The PDK used here is IHP SG13G2 with a modified .lib file: the timing, capacitance and power values were changed, while the .lef, .gds and wire RC files are unchanged. All results below are for the modified .lib, and differ from what the original PDK gives.

`config.mk`:
```
export PLATFORM = ihp-sg13g2
export DESIGN_NAME = regfile_2r1w
export DESIGN_NICKNAME = d
export VERILOG_FILES = /design/src/rtl/regfile_2r1w.sv
export SDC_FILE = /design/constraint.sdc
export NUM_CORES = 2
export LEC_CHECK = 0
export BUFFER_PORTS_ARGS = -buffer_cell sg13g2_buf_2
export CAP_MARGIN = 20
export CORE_MARGIN = 35
export CORE_UTILIZATION = 30
export CTS_CLUSTER_DIAMETER = 40
export DETAILED_ROUTE_END_ITERATION = 12
export GPL_ROUTABILITY_DRIVEN = 0
export GPL_TIMING_DRIVEN = 0
export HOLD_SLACK_MARGIN = 0.02
export LIB_FILES = /design/modified/sg13g2_stdcell_typ_1p20V_25C.lib
export SETUP_SLACK_MARGIN = 0.02
export SKIP_CTS_REPAIR_TIMING = 1
export SLEW_MARGIN = 20
export SYNTH_ARGS = -nofsm -noshare
export SYNTH_HDL_FRONTEND = slang
export SYNTH_SLANG_ARGS = --single-unit
```
`constraint.sdc`:
```
create_clock -name clk -period 0.8 [get_ports clk]
set_clock_uncertainty 0.05 [all_clocks]
set_input_delay 0 -clock clk [delete_from_list [all_inputs] [get_ports clk]]
set_output_delay 0 -clock clk [all_outputs]
set_load 0.03 [all_outputs]
```
`src/rtl/regfile_2r1w.sv`:
```
// regfile_2r1w: 32 x XLEN integer register file, two combinational read
// ports (A, B), one debug read port and one synchronous write port.
// x0 has no storage and always reads zero. x2/x3 reset to SP_INIT/GP_INIT.
// Optional macro REGFILE_BYPASS_EN adds a same-cycle write-through bypass
// on every read port; the default build returns stored contents only.
module regfile_2r1w #(
   parameter int              XLEN    = 32,
   parameter logic [XLEN-1:0] SP_INIT = 32'h0000_0FFC,
   parameter logic [XLEN-1:0] GP_INIT = 32'h0000_0000
) (
   input  logic                   clk,
   input  logic                   rst_n,
   input  logic [4:0]             rs1_addr,
   input  logic [4:0]             rs2_addr,
   output logic signed [XLEN-1:0] rs1_data,
   output logic signed [XLEN-1:0] rs2_data,
   input  logic [4:0]             rd_addr,
   input  logic [XLEN-1:0]        rd_data,
   input  logic                   reg_write,
   input  logic [4:0]             dbg_addr,
   output logic [XLEN-1:0]        dbg_data
);

   // Storage exists only for x1..x31.
   logic [XLEN-1:0] regs_q [1:31];
   logic [XLEN-1:0] regs_d [1:31];
   // Full 32-entry read view with x0 tied to zero.
   logic [XLEN-1:0] view   [0:31];

`ifdef REGFILE_BYPASS_EN
   // A write that may be forwarded this cycle; never while in reset.
   logic wr_hit;
   assign wr_hit = rst_n && reg_write && (rd_addr != 5'd0);
`endif

   // Next-state: apply the write unless it targets x0 or is disabled.
   always_comb begin
      regs_d = regs_q;
      if (reg_write && (rd_addr != 5'd0)) begin
         regs_d[rd_addr] = rd_data;
      end
   end

   // Array update; reset wins over a simultaneous write.
   always_ff @(posedge clk) begin
      if (!rst_n) begin
         for (int i = 1; i < 32; i++) begin
            regs_q[i] <= '0;
         end
         regs_q[2] <= SP_INIT;
         regs_q[3] <= GP_INIT;
      end else begin
         regs_q <= regs_d;
      end
   end

   // Build the read view with the hardwired-zero x0 entry.
   always_comb begin
      view[0] = '0;
      for (int i = 1; i < 32; i++) begin
         view[i] = regs_q[i];
      end
   end

   // Read port A: stored value, optionally overridden by the live write.
   always_comb begin
      rs1_data = view[rs1_addr];
`ifdef REGFILE_BYPASS_EN
      if (wr_hit && (rd_addr == rs1_addr)) begin
         rs1_data = rd_data;
      end
`endif
   end

   // Read port B: same rules as port A.
   always_comb begin
      rs2_data = view[rs2_addr];
`ifdef REGFILE_BYPASS_EN
      if (wr_hit && (rd_addr == rs2_addr)) begin
         rs2_data = rd_data;
      end
`endif
   end

   // Debug read port: same rules as port A.
   always_comb begin
      dbg_data = view[dbg_addr];
`ifdef REGFILE_BYPASS_EN
      if (wr_hit && (rd_addr == dbg_addr)) begin
         dbg_data = rd_data;
      end
`endif
   end

endmodule

```
`ihp-sg13g2_excerpts/config.mk`:
```
# Some lines of ihp-sg13g2/config.mk
# The design's config.mk overrides what is set with ?=.
export DONT_USE_CELLS += \
sg13g2_lgcp_1 \
sg13g2_sighold \
sg13g2_slgcp_1 \
sg13g2_dfrbp_2
export MIN_ROUTING_LAYER    ?= Metal2
export MAX_ROUTING_LAYER    ?= Metal5
```
`ihp-sg13g2_excerpts/tech.lef`:
```
# Some lines of ihp-sg13g2/lef/sg13g2_tech.lef
LAYER Metal1
  TYPE ROUTING ;
  DIRECTION HORIZONTAL ;
  PITCH 0.42 ;
  WIDTH 0.16 ;
END Metal1
LAYER Metal2
  TYPE ROUTING ;
  DIRECTION VERTICAL ;
  PITCH 0.48 ;
  WIDTH 0.20 ;
END Metal2
LAYER Metal3
  TYPE ROUTING ;
  DIRECTION HORIZONTAL ;
  PITCH 0.42 ;
  WIDTH 0.20 ;
END Metal3
LAYER Metal4
  TYPE ROUTING ;
  DIRECTION VERTICAL ;
  PITCH 0.48 ;
  WIDTH 0.20 ;
END Metal4
LAYER Metal5
  TYPE ROUTING ;
  DIRECTION HORIZONTAL ;
  PITCH 0.42 ;
  WIDTH 0.20 ;
END Metal5
# Some lines of ihp-sg13g2/lef/sg13g2_stdcell.lef
SITE CoreSite
  CLASS CORE ;
  SIZE 0.48 BY 3.78 ;
END CoreSite
```
`ihp-sg13g2_excerpts/setRC.tcl`:
```
# Some lines of ihp-sg13g2/setRC.tcl
# Resistance in kohm and capacitance in pF, per um of wire. Final timing uses extracted values instead.
set_layer_rc -layer Metal2 -resistance 2.53519E-03 -capacitance 1.69121E-04
set_layer_rc -layer Metal3 -resistance 1.54329E-03 -capacitance 1.82832E-04
set_layer_rc -layer Metal4 -resistance 6.31424E-04 -capacitance 1.66454E-04
set_layer_rc -layer Metal5 -resistance 6.84051E-04 -capacitance 8.57431E-05
set_wire_rc -signal -resistance 2.07259E-03 -capacitance 1.73072E-04
set_wire_rc -clock -resistance 2.48603E-03 -capacitance 1.44812E-04
```
`ihp-sg13g2_excerpts/modified/cells.lib`:
```
/* Modified .lib (not the original IHP SG13G2 values) */
/* Excerpt of the modified library that the flow read. Cells: for some kinds of gate, the type with
   the most instances after synthesis. Some cells of the worst setup path after synthesis are
   included. Some of that path's arcs have their delay table, with only the index points near the
   path's slews and loads. Where several tables fit an arc's edges, the slowest sets its delay;
   tables that set no delay on this path are left out. The other tables are samples, cut to their
   first index points. Other cells, attributes and tables are omitted. */
/* /design/modified/sg13g2_stdcell_typ_1p20V_25C.lib (modified) */
library (sg13g2_stdcell_typ_1p20V_25C) {
  delay_model : table_lookup;
  capacitive_load_unit (1,pf);
  leakage_power_unit : "1pW";
  time_unit : "1ns";
  voltage_unit : "1V";
  nom_voltage : 1.2;
  power_lut_template (POWER_7x7ds1) {
    variable_1 : input_transition_time;
    variable_2 : total_output_net_capacitance;
  }
  lu_table_template (TIMING_DELAY_7x7ds1) {
    variable_1 : input_net_transition;
    variable_2 : total_output_net_capacitance;
  }
  power_lut_template (passive_POWER_7x1ds1) {
    variable_1 : input_transition_time;
  }
  cell (sg13g2_a22oi_1) {
    area : 10.8486;
    cell_leakage_power : 327.721;
    pin (Y) {
      direction : "output";
      function : "!((A1*A2)+(B1*B2))";
      timing () {
        related_pin : "A1";
        timing_sense : negative_unate;
        timing_type : combinational;
        cell_rise (TIMING_DELAY_7x7ds1) {
          index_1 ("0.0186, 0.0966, 0.174");
          index_2 ("0.001, 0.0234, 0.039");
          values ( \
            "0.0292007, 0.100197, 0.1489", \
            "0.0442951, 0.118182, 0.167087", \
            "0.0532713, 0.133153, 0.182495" \
          );
        }
      }
    }
    pin (A1) {
      direction : "input";
      capacitance : 0.00263807;
    }
    pin (A2) {
      direction : "input";
      capacitance : 0.00263134;
    }
    pin (B1) {
      direction : "input";
      capacitance : 0.00258219;
    }
    pin (B2) {
      direction : "input";
      capacitance : 0.00256308;
    }
  }
  cell (sg13g2_and2_1) {
    area : 9.072;
    cell_leakage_power : 174.765;
    pin (X) {
      direction : "output";
      function : "(A*B)";
      timing () {
        related_pin : "A";
        timing_sense : positive_unate;
        timing_type : combinational;
        cell_rise (TIMING_DELAY_7x7ds1) {
          index_1 ("0.0186, 0.0966");
          index_2 ("0.001, 0.0234");
          values ( \
            "0.0590048, 0.120223", \
            "0.0876536, 0.149738" \
          );
        }
      }
      internal_power () {
        related_pin : "B";
        rise_power (POWER_7x7ds1) {
          index_1 ("0.0186, 0.0966, 0.174");
          index_2 ("0.001, 0.0234");
          values ( \
            "0.00699273, 0.00735288", \
            "0.00677211, 0.00709452", \
            "0.00673192, 0.00700067" \
          );
        }
      }
    }
    pin (A) {
      direction : "input";
      capacitance : 0.00249171;
    }
    pin (B) {
      direction : "input";
      capacitance : 0.0024854;
    }
  }
  cell (sg13g2_buf_1) {
    area : 7.2576;
    cell_leakage_power : 134.587;
    pin (X) {
      direction : "output";
      function : "A";
    }
    pin (A) {
      direction : "input";
      capacitance : 0.0028066;
    }
  }
  cell (sg13g2_buf_8) {
    area : 23.5872;
    pin (X) {
      direction : "output";
      function : "A";
      timing () {
        related_pin : "A";
        timing_sense : positive_unate;
        timing_type : combinational;
        cell_rise (TIMING_DELAY_7x7ds1) {
          index_1 ("0.0186, 0.0966");
          index_2 ("0.001, 0.1872");
          values ( \
            "0.0553117, 0.127424", \
            "0.0927417, 0.166018" \
          );
        }
      }
    }
    pin (A) {
      direction : "input";
      capacitance : 0.0106216;
    }
  }
  cell (sg13g2_dfrbpq_1) {
    area : 48.9888;
    cell_leakage_power : 719.828;
    pin (Q) {
      direction : "output";
      function : "IQ";
      timing () {
        related_pin : "CLK";
        timing_sense : non_unate;
        timing_type : rising_edge;
        cell_rise (TIMING_DELAY_7x7ds1) {
          index_1 ("0.0186, 0.0966, 0.174");
          index_2 ("0.001, 0.0234");
          values ( \
            "0.10004, 0.141796", \
            "0.124085, 0.166209", \
            "0.140513, 0.18256" \
          );
        }
      }
    }
    pin (CLK) {
      direction : "input";
      capacitance : 0.0026312;
      internal_power () {
        rise_power (passive_POWER_7x1ds1) {
          index_1 ("0.0186, 0.0966, 0.174");
          values ( \
            "0.0121515, 0.0117266, 0.0117556" \
          );
        }
      }
    }
    pin (D) {
      direction : "input";
      capacitance : 0.00134864;
    }
    pin (RESET_B) {
      direction : "input";
      capacitance : 0.00483233;
    }
    ff (IQ,IQN) {
      clear : "RESET_B'";
      clocked_on : "CLK";
      next_state : "D";
    }
  }
  cell (sg13g2_inv_1) {
    area : 5.4432;
    cell_leakage_power : 91.9847;
    pin (Y) {
      direction : "output";
      function : "!(A)";
      timing () {
        related_pin : "A";
        timing_sense : negative_unate;
        timing_type : combinational;
        cell_rise (TIMING_DELAY_7x7ds1) {
          index_1 ("0.0186, 0.0966");
          index_2 ("0.001, 0.0234, 0.039");
          values ( \
            "0.0176856, 0.0730113, 0.110198", \
            "0.0342567, 0.109546, 0.148214" \
          );
        }
      }
    }
    pin (A) {
      direction : "input";
      capacitance : 0.00372769;
    }
  }
  cell (sg13g2_mux2_1) {
    area : 18.144;
    cell_leakage_power : 475.434;
    pin (X) {
      direction : "output";
      function : "(!S*A0)+(S*A1)";
      timing () {
        related_pin : "A1";
        timing_sense : positive_unate;
        timing_type : combinational;
        cell_fall (TIMING_DELAY_7x7ds1) {
          index_1 ("0.0186, 0.0966");
          index_2 ("0.001, 0.0234, 0.039");
          values ( \
            "0.0514066, 0.091037, 0.110921", \
            "0.0681978, 0.108352, 0.128339" \
          );
        }
      }
      internal_power () {
        related_pin : "S";
        rise_power (POWER_7x7ds1) {
          index_1 ("0.0186, 0.0966, 0.174");
          index_2 ("0.001, 0.0234, 0.039");
          values ( \
            "0.00816909, 0.00851163, 0.00853638", \
            "0.00808689, 0.00841206, 0.00846462", \
            "0.00805881, 0.00832026, 0.0083757" \
          );
        }
      }
    }
    pin (A0) {
      direction : "input";
      capacitance : 0.00325324;
    }
    pin (A1) {
      direction : "input";
      capacitance : 0.00337499;
    }
    pin (S) {
      direction : "input";
      capacitance : 0.00590886;
    }
  }
  cell (sg13g2_mux4_1) {
    area : 38.1024;
    pin (X) {
      direction : "output";
      function : "(A0*(!S0*!S1))+(A1*(S0*!S1))+(A2*(!S0*S1))+(A3*(S0*S1))";
      timing () {
        related_pin : "S0";
        timing_sense : negative_unate;
        timing_type : combinational;
        when : "(A2 * !A3 * S1)";
        cell_fall (TIMING_DELAY_7x7ds1) {
          index_1 ("0.0966, 0.174, 0.3294");
          index_2 ("0.001, 0.0234");
          values ( \
            "0.124247, 0.167072", \
            "0.137633, 0.180412", \
            "0.157329, 0.200007" \
          );
        }
      }
    }
    pin (A0) {
      direction : "input";
      capacitance : 0.00325541;
    }
    pin (A1) {
      direction : "input";
      capacitance : 0.0032289;
    }
    pin (A2) {
      direction : "input";
      capacitance : 0.00325383;
    }
    pin (A3) {
      direction : "input";
      capacitance : 0.00332609;
    }
    pin (S0) {
      direction : "input";
      capacitance : 0.00965107;
    }
    pin (S1) {
      direction : "input";
      capacitance : 0.00587112;
    }
  }
  cell (sg13g2_nand2_1) {
    area : 7.2576;
    cell_leakage_power : 140.555;
    pin (Y) {
      direction : "output";
      function : "!(A*B)";
    }
    pin (A) {
      direction : "input";
      capacitance : 0.00265506;
    }
    pin (B) {
      direction : "input";
      capacitance : 0.00273987;
    }
  }
  cell (sg13g2_nand4_1) {
    area : 10.8864;
    pin (Y) {
      direction : "output";
      function : "!(A*B*C*D)";
      timing () {
        related_pin : "C";
        timing_sense : negative_unate;
        timing_type : combinational;
        cell_fall (TIMING_DELAY_7x7ds1) {
          index_1 ("0.0186, 0.0966");
          index_2 ("0.0234, 0.039");
          values ( \
            "0.17998, 0.265735", \
            "0.200971, 0.287018" \
          );
        }
      }
    }
    pin (A) {
      direction : "input";
      capacitance : 0.00264135;
    }
    pin (B) {
      direction : "input";
      capacitance : 0.00276951;
    }
    pin (C) {
      direction : "input";
      capacitance : 0.00278674;
    }
    pin (D) {
      direction : "input";
      capacitance : 0.00275939;
    }
  }
  cell (sg13g2_nor2_1) {
    area : 7.2576;
    cell_leakage_power : 102.825;
    pin (Y) {
      direction : "output";
      function : "!(A+B)";
      timing () {
        related_pin : "A";
        timing_sense : negative_unate;
        timing_type : combinational;
        cell_rise (TIMING_DELAY_7x7ds1) {
          index_1 ("0.0186, 0.0966, 0.174");
          index_2 ("0.001, 0.0234");
          values ( \
            "0.0369142, 0.152167", \
            "0.0577373, 0.179555", \
            "0.0690518, 0.203452" \
          );
        }
      }
    }
    pin (A) {
      direction : "input";
      capacitance : 0.00328393;
    }
    pin (B) {
      direction : "input";
      capacitance : 0.00315258;
    }
  }
  cell (sg13g2_o21ai_1) {
    area : 9.072;
    cell_leakage_power : 230.485;
    pin (Y) {
      direction : "output";
      function : "!((A1+A2)*B1)";
      timing () {
        related_pin : "A1";
        timing_sense : negative_unate;
        timing_type : combinational;
        cell_rise (TIMING_DELAY_7x7ds1) {
          index_1 ("0.0186, 0.0966");
          index_2 ("0.001, 0.0234");
          values ( \
            "0.0394365, 0.13194", \
            "0.0562555, 0.151059" \
          );
        }
      }
    }
    pin (A1) {
      direction : "input";
      capacitance : 0.0032704;
    }
    pin (A2) {
      direction : "input";
      capacitance : 0.00324038;
    }
    pin (B1) {
      direction : "input";
      capacitance : 0.00311334;
    }
  }
  cell (sg13g2_or2_1) {
    area : 9.072;
    cell_leakage_power : 248.173;
    pin (X) {
      direction : "output";
      function : "(A+B)";
      timing () {
        related_pin : "A";
        timing_sense : positive_unate;
        timing_type : combinational;
        cell_rise (TIMING_DELAY_7x7ds1) {
          index_1 ("0.0186, 0.0966, 0.174");
          index_2 ("0.001, 0.0234, 0.039");
          values ( \
            "0.0366384, 0.0795216, 0.107753", \
            "0.0607948, 0.104018, 0.132284", \
            "0.0763731, 0.120162, 0.148401" \
          );
        }
      }
    }
    pin (A) {
      direction : "input";
      capacitance : 0.00301187;
    }
    pin (B) {
      direction : "input";
      capacitance : 0.00280249;
    }
  }
  cell (sg13g2_tiehi) {
    area : 7.2576;
    cell_leakage_power : 109.745;
    pin (L_HI) {
      direction : "output";
      function : "1";
    }
  }
}
```
# results with the modified .lib
### Word level (Yosys, flattened, before mapping)

Cells that the tools add are included.

* order comparisons: 5
* multiplexer cells: 12
* bitwise gates (word level): 4
* reduce and logical (&&, ||, !) cells: 3

Operator list (count)
* 992-bit bitwise mux: 1
* 32-bit binary-select mux with 5-bit select: 3
* 32-bit 2-to-1 mux: 7
* 32-bit demux with 5-bit select: 1
* 6-bit >= comparator, second input constant: 4
* 5-bit inverter with 6-bit output: 4
* 6-bit by 1-bit less-than comparator with 1-bit output, second input constant: 1
* 5-bit nonzero test: 1
* 1-bit logical AND: 2

* register bits after elaboration: 992
* input bits: 55
* logic and storage cells: 55

### Logic depth before layout (Yosys ltp)

* depth after elaboration: 6
* mapped depth: 9
* gate-level depth less buffers: 5

### Worst setup path before layout

No wires, ideal clock.

* path type: input port to output port
* start point: input dbg_addr[0]
* end point: output dbg_data[13]
* arrival time: 0.757 ns
* data required time: 0.750 ns
* slack: -0.007 ns
* stages: 7
* path buffers: 3
* cell sequence: buf_8 > buf_8 > buf_4 > mux4_1 > mux2_1 > nand2_1 > nand4_1

* longest elaborated chain between the ends: 4

RTL lines
* start, declared: RTL line 20 `input logic [4:0] dbg_addr,`
* 5-bit inverter with 6-bit output (implied by the code): RTL line 87 `dbg_data = view[dbg_addr];`
* 32-bit binary-select mux with 5-bit select: RTL line 87
* 32-bit 2-to-1 mux (implied by the code) (2 in series): RTL line 87
* end, declared: RTL line 21 `output logic [XLEN-1:0] dbg_data`

Every way passes these cells. The select of a mux whose other input is x is not followed.

### Final worst setup path

* start point: input rst_n
* end point: register regs_q[616] in the netlist's numbering

RTL lines
* start, declared: RTL line 12 `input logic rst_n,`
* end signal, assigned: RTL line 53 `regs_q <= regs_d;`
* end, declared: RTL line 25 `logic [XLEN-1:0] regs_q [1:31];`

No word-level cell between the ends.

### Cells and area after synthesis, for the excerpt's cell types

Cells by type
* mux2_1: count 1234, area 22389.7 um^2
* and2_1: count 999, area 9062.9 um^2
* dfrbpq_1: count 992, area 48596.9 um^2
* mux4_1: count 754, area 28729.2 um^2
* buf_1: count 223, area 1618.4 um^2
* nand2_1: count 161, area 1168.5 um^2
* a22oi_1: count 138, area 1497.1 um^2
* buf_8: count 132, area 3113.5 um^2
* o21ai_1: count 65, area 589.7 um^2
* nor2_1: count 35, area 254.0 um^2
* inv_1: count 27, area 147.0 um^2
* or2_1: count 13, area 117.9 um^2
* nand4_1: count 1, area 10.9 um^2
* tiehi: count 1, area 7.3 um^2
* types not in the excerpt (18): count 485, area 6553.6 um^2
* total: count 5260, area 123856.6 um^2

### Worst setup path after synthesis, arc by arc

No wires, ideal clock.

* path type: input port to output port
* arrival at the input port: 0.0000 ns

Arc by arc
* buf_8: arc A to X, edge in and out rise to rise, slew at the input 0.0000 ns, output load 0.0578 pF, arc delay 0.0683 ns
* buf_8: arc A to X, edge in and out rise to rise, slew at the input 0.0407 ns, output load 0.0587 pF, arc delay 0.0884 ns
* buf_4: arc A to X, edge in and out rise to rise, slew at the input 0.0427 ns, output load 0.1150 pF, arc delay 0.1730 ns
* mux4_1: arc S0 to X, edge in and out rise to fall, slew at the input 0.1272 ns, output load 0.0033 pF, arc delay 0.1340 ns
* mux2_1: arc A1 to X, edge in and out fall to fall, slew at the input 0.0214 ns, output load 0.0026 pF, arc delay 0.0549 ns
* nand2_1: arc B to Y, edge in and out fall to rise, slew at the input 0.0181 ns, output load 0.0029 pF, arc delay 0.0222 ns
* nand4_1: arc C to Y, edge in and out rise to fall, slew at the input 0.0175 ns, output load 0.0300 pF, arc delay 0.2160 ns

* arrival time: 0.7568 ns
* data required time: 0.7500 ns
* slack: -0.0068 ns

# results with the modified .lib
==> results.json <==
{
  "cp_cell_sequence": "buf_8 > buf_8 > dlygate4sd3_1 > buf_4 > buf_1 > buf_1 > and2_1",
  "dr_wl_metal3_um": 250000,
  "core-area_um2": 410000,
  "reg2regPathDepth": 3,
  "drv_fanout": 2,
  "wl_metal4_um": 77400,
  "period_minus_slack_ns": 1.61,
  "max-cap-violations": 0,
  "fin_cells": 7555,
  "critical_path_class": "in -> reg",
  "drive_gt1_share_pct": 24.3,
  "grt_util_all_layers_pct": 13.7,
  "overflow": 0,
  "power.density_nw_per_um2": 1110,
  "synthCells": 5260,
  "worst_path_dominant_cell_family": "buffers and inverters",
  "drc": 0,
  "avgSynthCellArea_um2": 23.5,
  "max_freq_mhz": 620,
  "drt_wl_total_um": 566000,
  "crit_fanout": 8,
  "cts_tree": "done",
  "required_ns": 1.14,
  "leakagePower_nw": 31200,
  "num_io_pins": 151,
  "clkTransAtPathRegs_ns": 0.02,
  "worst_pin_slew_ns": 0.599,
  "hp-class": "in -> reg",
  "fill_cells": 23800,
  "finalCritPeriodShare_pct": 202,
  "synth_area_um2": 124000,
  "cts_max_level": 6,
  "end_kind": "flip-flop",
  "pwr-share-comb_pct": 9.4,
  "setup_slack_ns": -0.812,
  "tns_ns": -417.28,
  "rr_startpoint": "regs_q[671]$_SDFFE_PN0P_",
  "grt_max_degree": 17,
  "hold_slack_ns": -0.0223,
  "cp-start-kind": "input pin",
  "core.rowCount": 169,
  "slew-limit-headroom_pct": 76.1,
  "yosysWarnings": 1,
  "ys_types": 32,
  "power.share.clock_pct": 48.6,
  "top_register": "regs_q",
  "path_buf_inv": 6,
  "slowest_stage": "dlygate4sd3_1",
  "p_sw_w": 0.0373,
  "hold-path-endpoint": "regs_q[863]$_SDFFE_PN0P_",
  "dpl.cell_count": 6892,
  "layout-area-overhead-vs-synth_pct": 30.2,
  "drt_iter0_drc": 9577,
  "drt_first_pass_iters": 8,
  "r2r_slack_ns": 0.04,
  "status": "finished, violations left",
  "grt_pass1_wl_um": 694000,
  "drtAntennaViolNets": 0,
  "fin_nets": 7435,
  "initial_core_util_pct": 30.2,
  "largest_reg_flops": 992,
  "clock_latency_ns": 0.47,
  "violations": "hold timing, fanout limit, setup timing",
  "cts_buffer_depth": 4,
  "final_util_pct": 39.3,
  "place.port_buffers": 102,
  "switching_share_pct": 20.9,
  "ys_seq_area_share_pct": 39.2,
  "routedWlPerCell_um": 74.9,
  "die_h_um": 713,
  "top_regs": "regs_q (992)",
  "cts-root-buf": "buf_16",
  "drv_slew": 0,
  "vias": 61000,
  "routedLengthmetal2_um": 194000,
  "final_common_cell": "mux2_1",
  "synth_ff_type": "dfrbpq_1",
  "grt_pass1_vias": 54800,
  "peakVddDrop_v": 0.0377,
  "cts_buffers": 316,
  "seqPwrFrac_pct": 42.0,
  "internal-power_w": 0.141,
  "vias_per_cell": 8.07,
  "nWellTaps": 0,
  "synth_seq_cells": 992,
  "max_stage_delay_ns": 0.65,
  "hpwlAfterDp_um": 467000,
  "arrival_ns": 1.96,
  "layout_common_cells": "mux2_1 (1206), and2_1 (999), tiehi (992)",
  "reg2reg_to": "regs_q[671]$_SDFFE_PN0P_",
  "pre_cts_ws_ns": -1.95,
  "die_x_um": 713,
  "hold_violations": 4,
  "antenna_found_initial": 14,
  "rsz0062_at_grt": "true",
  "dieArea_um2": 508000,
  "holdPathStages": 7,
  "hold_start": "rd_addr[0]",
  "setup_viol": 1062,
  "clock-sinks": 992
}
stage by stage:
stage	cell area, um2	power, W
final	161000	0.178
after global routing	161000	0.180
after CTS	153000	0.175
after detailed placement	136000	0.0900
after global placement	132000	0.0882
after floorplan	131000	0.0835
cell families (layout without fill, tap and decap cells):
kind of cell,Yosys count,after routing,synth area share [%]
AO/OA/AOI/OAI,282,282,2.47
buffers and inverters,695,1997,7.69
flip-flops,992,992,39.2
multiplexers,1988,1988,41.3
other,1,994,0.00586
AND/OR/NAND/NOR,1302,1302,9.32
cells in the mapped netlist (2+ instances only):
library cell | count | area, um2
mux2_1 | 1234 | 22400
and2_1 | 999 | 9060
dfrbpq_1 | 992 | 48600
mux4_1 | 754 | 28700
buf_1 | 223 | 1620
nand2_1 | 161 | 1170
buf_4 | 146 | 2120
a22oi_1 | 138 | 1500
buf_2 | 137 | 1240
buf_8 | 132 | 3110
o21ai_1 | 65 | 590
a221oi_1 | 41 | 595
nor2_1 | 35 | 254
a21oi_1 | 28 | 254
buf_16 | 28 | 1270
inv_1 | 27 | 147
nor2_2 | 19 | 207
nand2b_1 | 17 | 154
nor2b_1 | 16 | 145
nor3_1 | 14 | 127
nand3_1 | 13 | 118
or2_1 | 13 | 118
a21o_1 | 10 | 127
nand2_2 | 4 | 43.5
nand3b_1 | 3 | 38.1
inv_2 | 2 | 14.5
nor2b_2 | 2 | 25.4
nor4_1 | 2 | 21.8
or4_1 | 2 | 29.0
area by class of cell:
type | instances | area (um2) | area share (%)
diodes | 2 | 10.9 | 0.00675
plain buffers | 666 | 10200 | 6.34
clock buffers | 453 | 16700 | 10.3
clock inverters | 38 | 305 | 0.189
inverters | 29 | 163 | 0.101
multi-input cells | 3572 | 66400 | 41.2
flip-flops and latches | 992 | 49200 | 30.5
tie cells | 992 | 7200 | 4.46
repair buffers | 811 | 11100 | 6.88
worst reg2reg max path, delay by kind of cell, from the launching register on:
kind	cells	stage delay, ns
mux	1	0.06
simple gates	1	0.07
flops	1	0.13
buf+inv	1	0.37
how the worst max path moves through the flow:
stage / start / to / slack [ns] / cells after the start
6_report: rst_n / regs_q[616]$_SDFFE_PN0P_ / -0.81 / 7
5_1_grt: regs_q[909]$_SDFFE_PN0P_ / dbg_data[13] / -0.71 / 6
4_1_cts: rs2_addr[2] / rs2_data[4] / -1.96 / 11
3_5_place_dp: rs2_addr[2] / rs2_data[4] / -1.95 / 11
3_3_place_gp: dbg_addr[3] / dbg_data[26] / -0.81 / 6
2_1_floorplan: reg_write / regs_q[960]$_SDFFE_PN0P_ / 0.001 / 8
power groups by stage:
stage | Clock [W] | Sequential [W] | Combinational (W)
6_report | 0.0868 | 0.0748 | 0.0168
3_5_place_dp | 0 | 0.0752 | 0.0148
2_1_floorplan | 0 | 0.0751 | 0.00838
3_3_place_gp | 0 | 0.0752 | 0.0130
4_1_cts | 0.0856 | 0.0747 | 0.0148
5_1_grt | 0.0882 | 0.0748 | 0.0165
metal layers:
layer / share of wire, % / track usage (%) / vias to the layer above
Metal1: - / - / 24600
Metal2: 34 / 24.9 / 28800
Metal3: 44 / 22.1 / 6225
Metal4: 14 / 3.77 / 1351
Metal5: 7.9 / 4.05 / -
No activity file was read; power rests on OpenSTA's default activity.
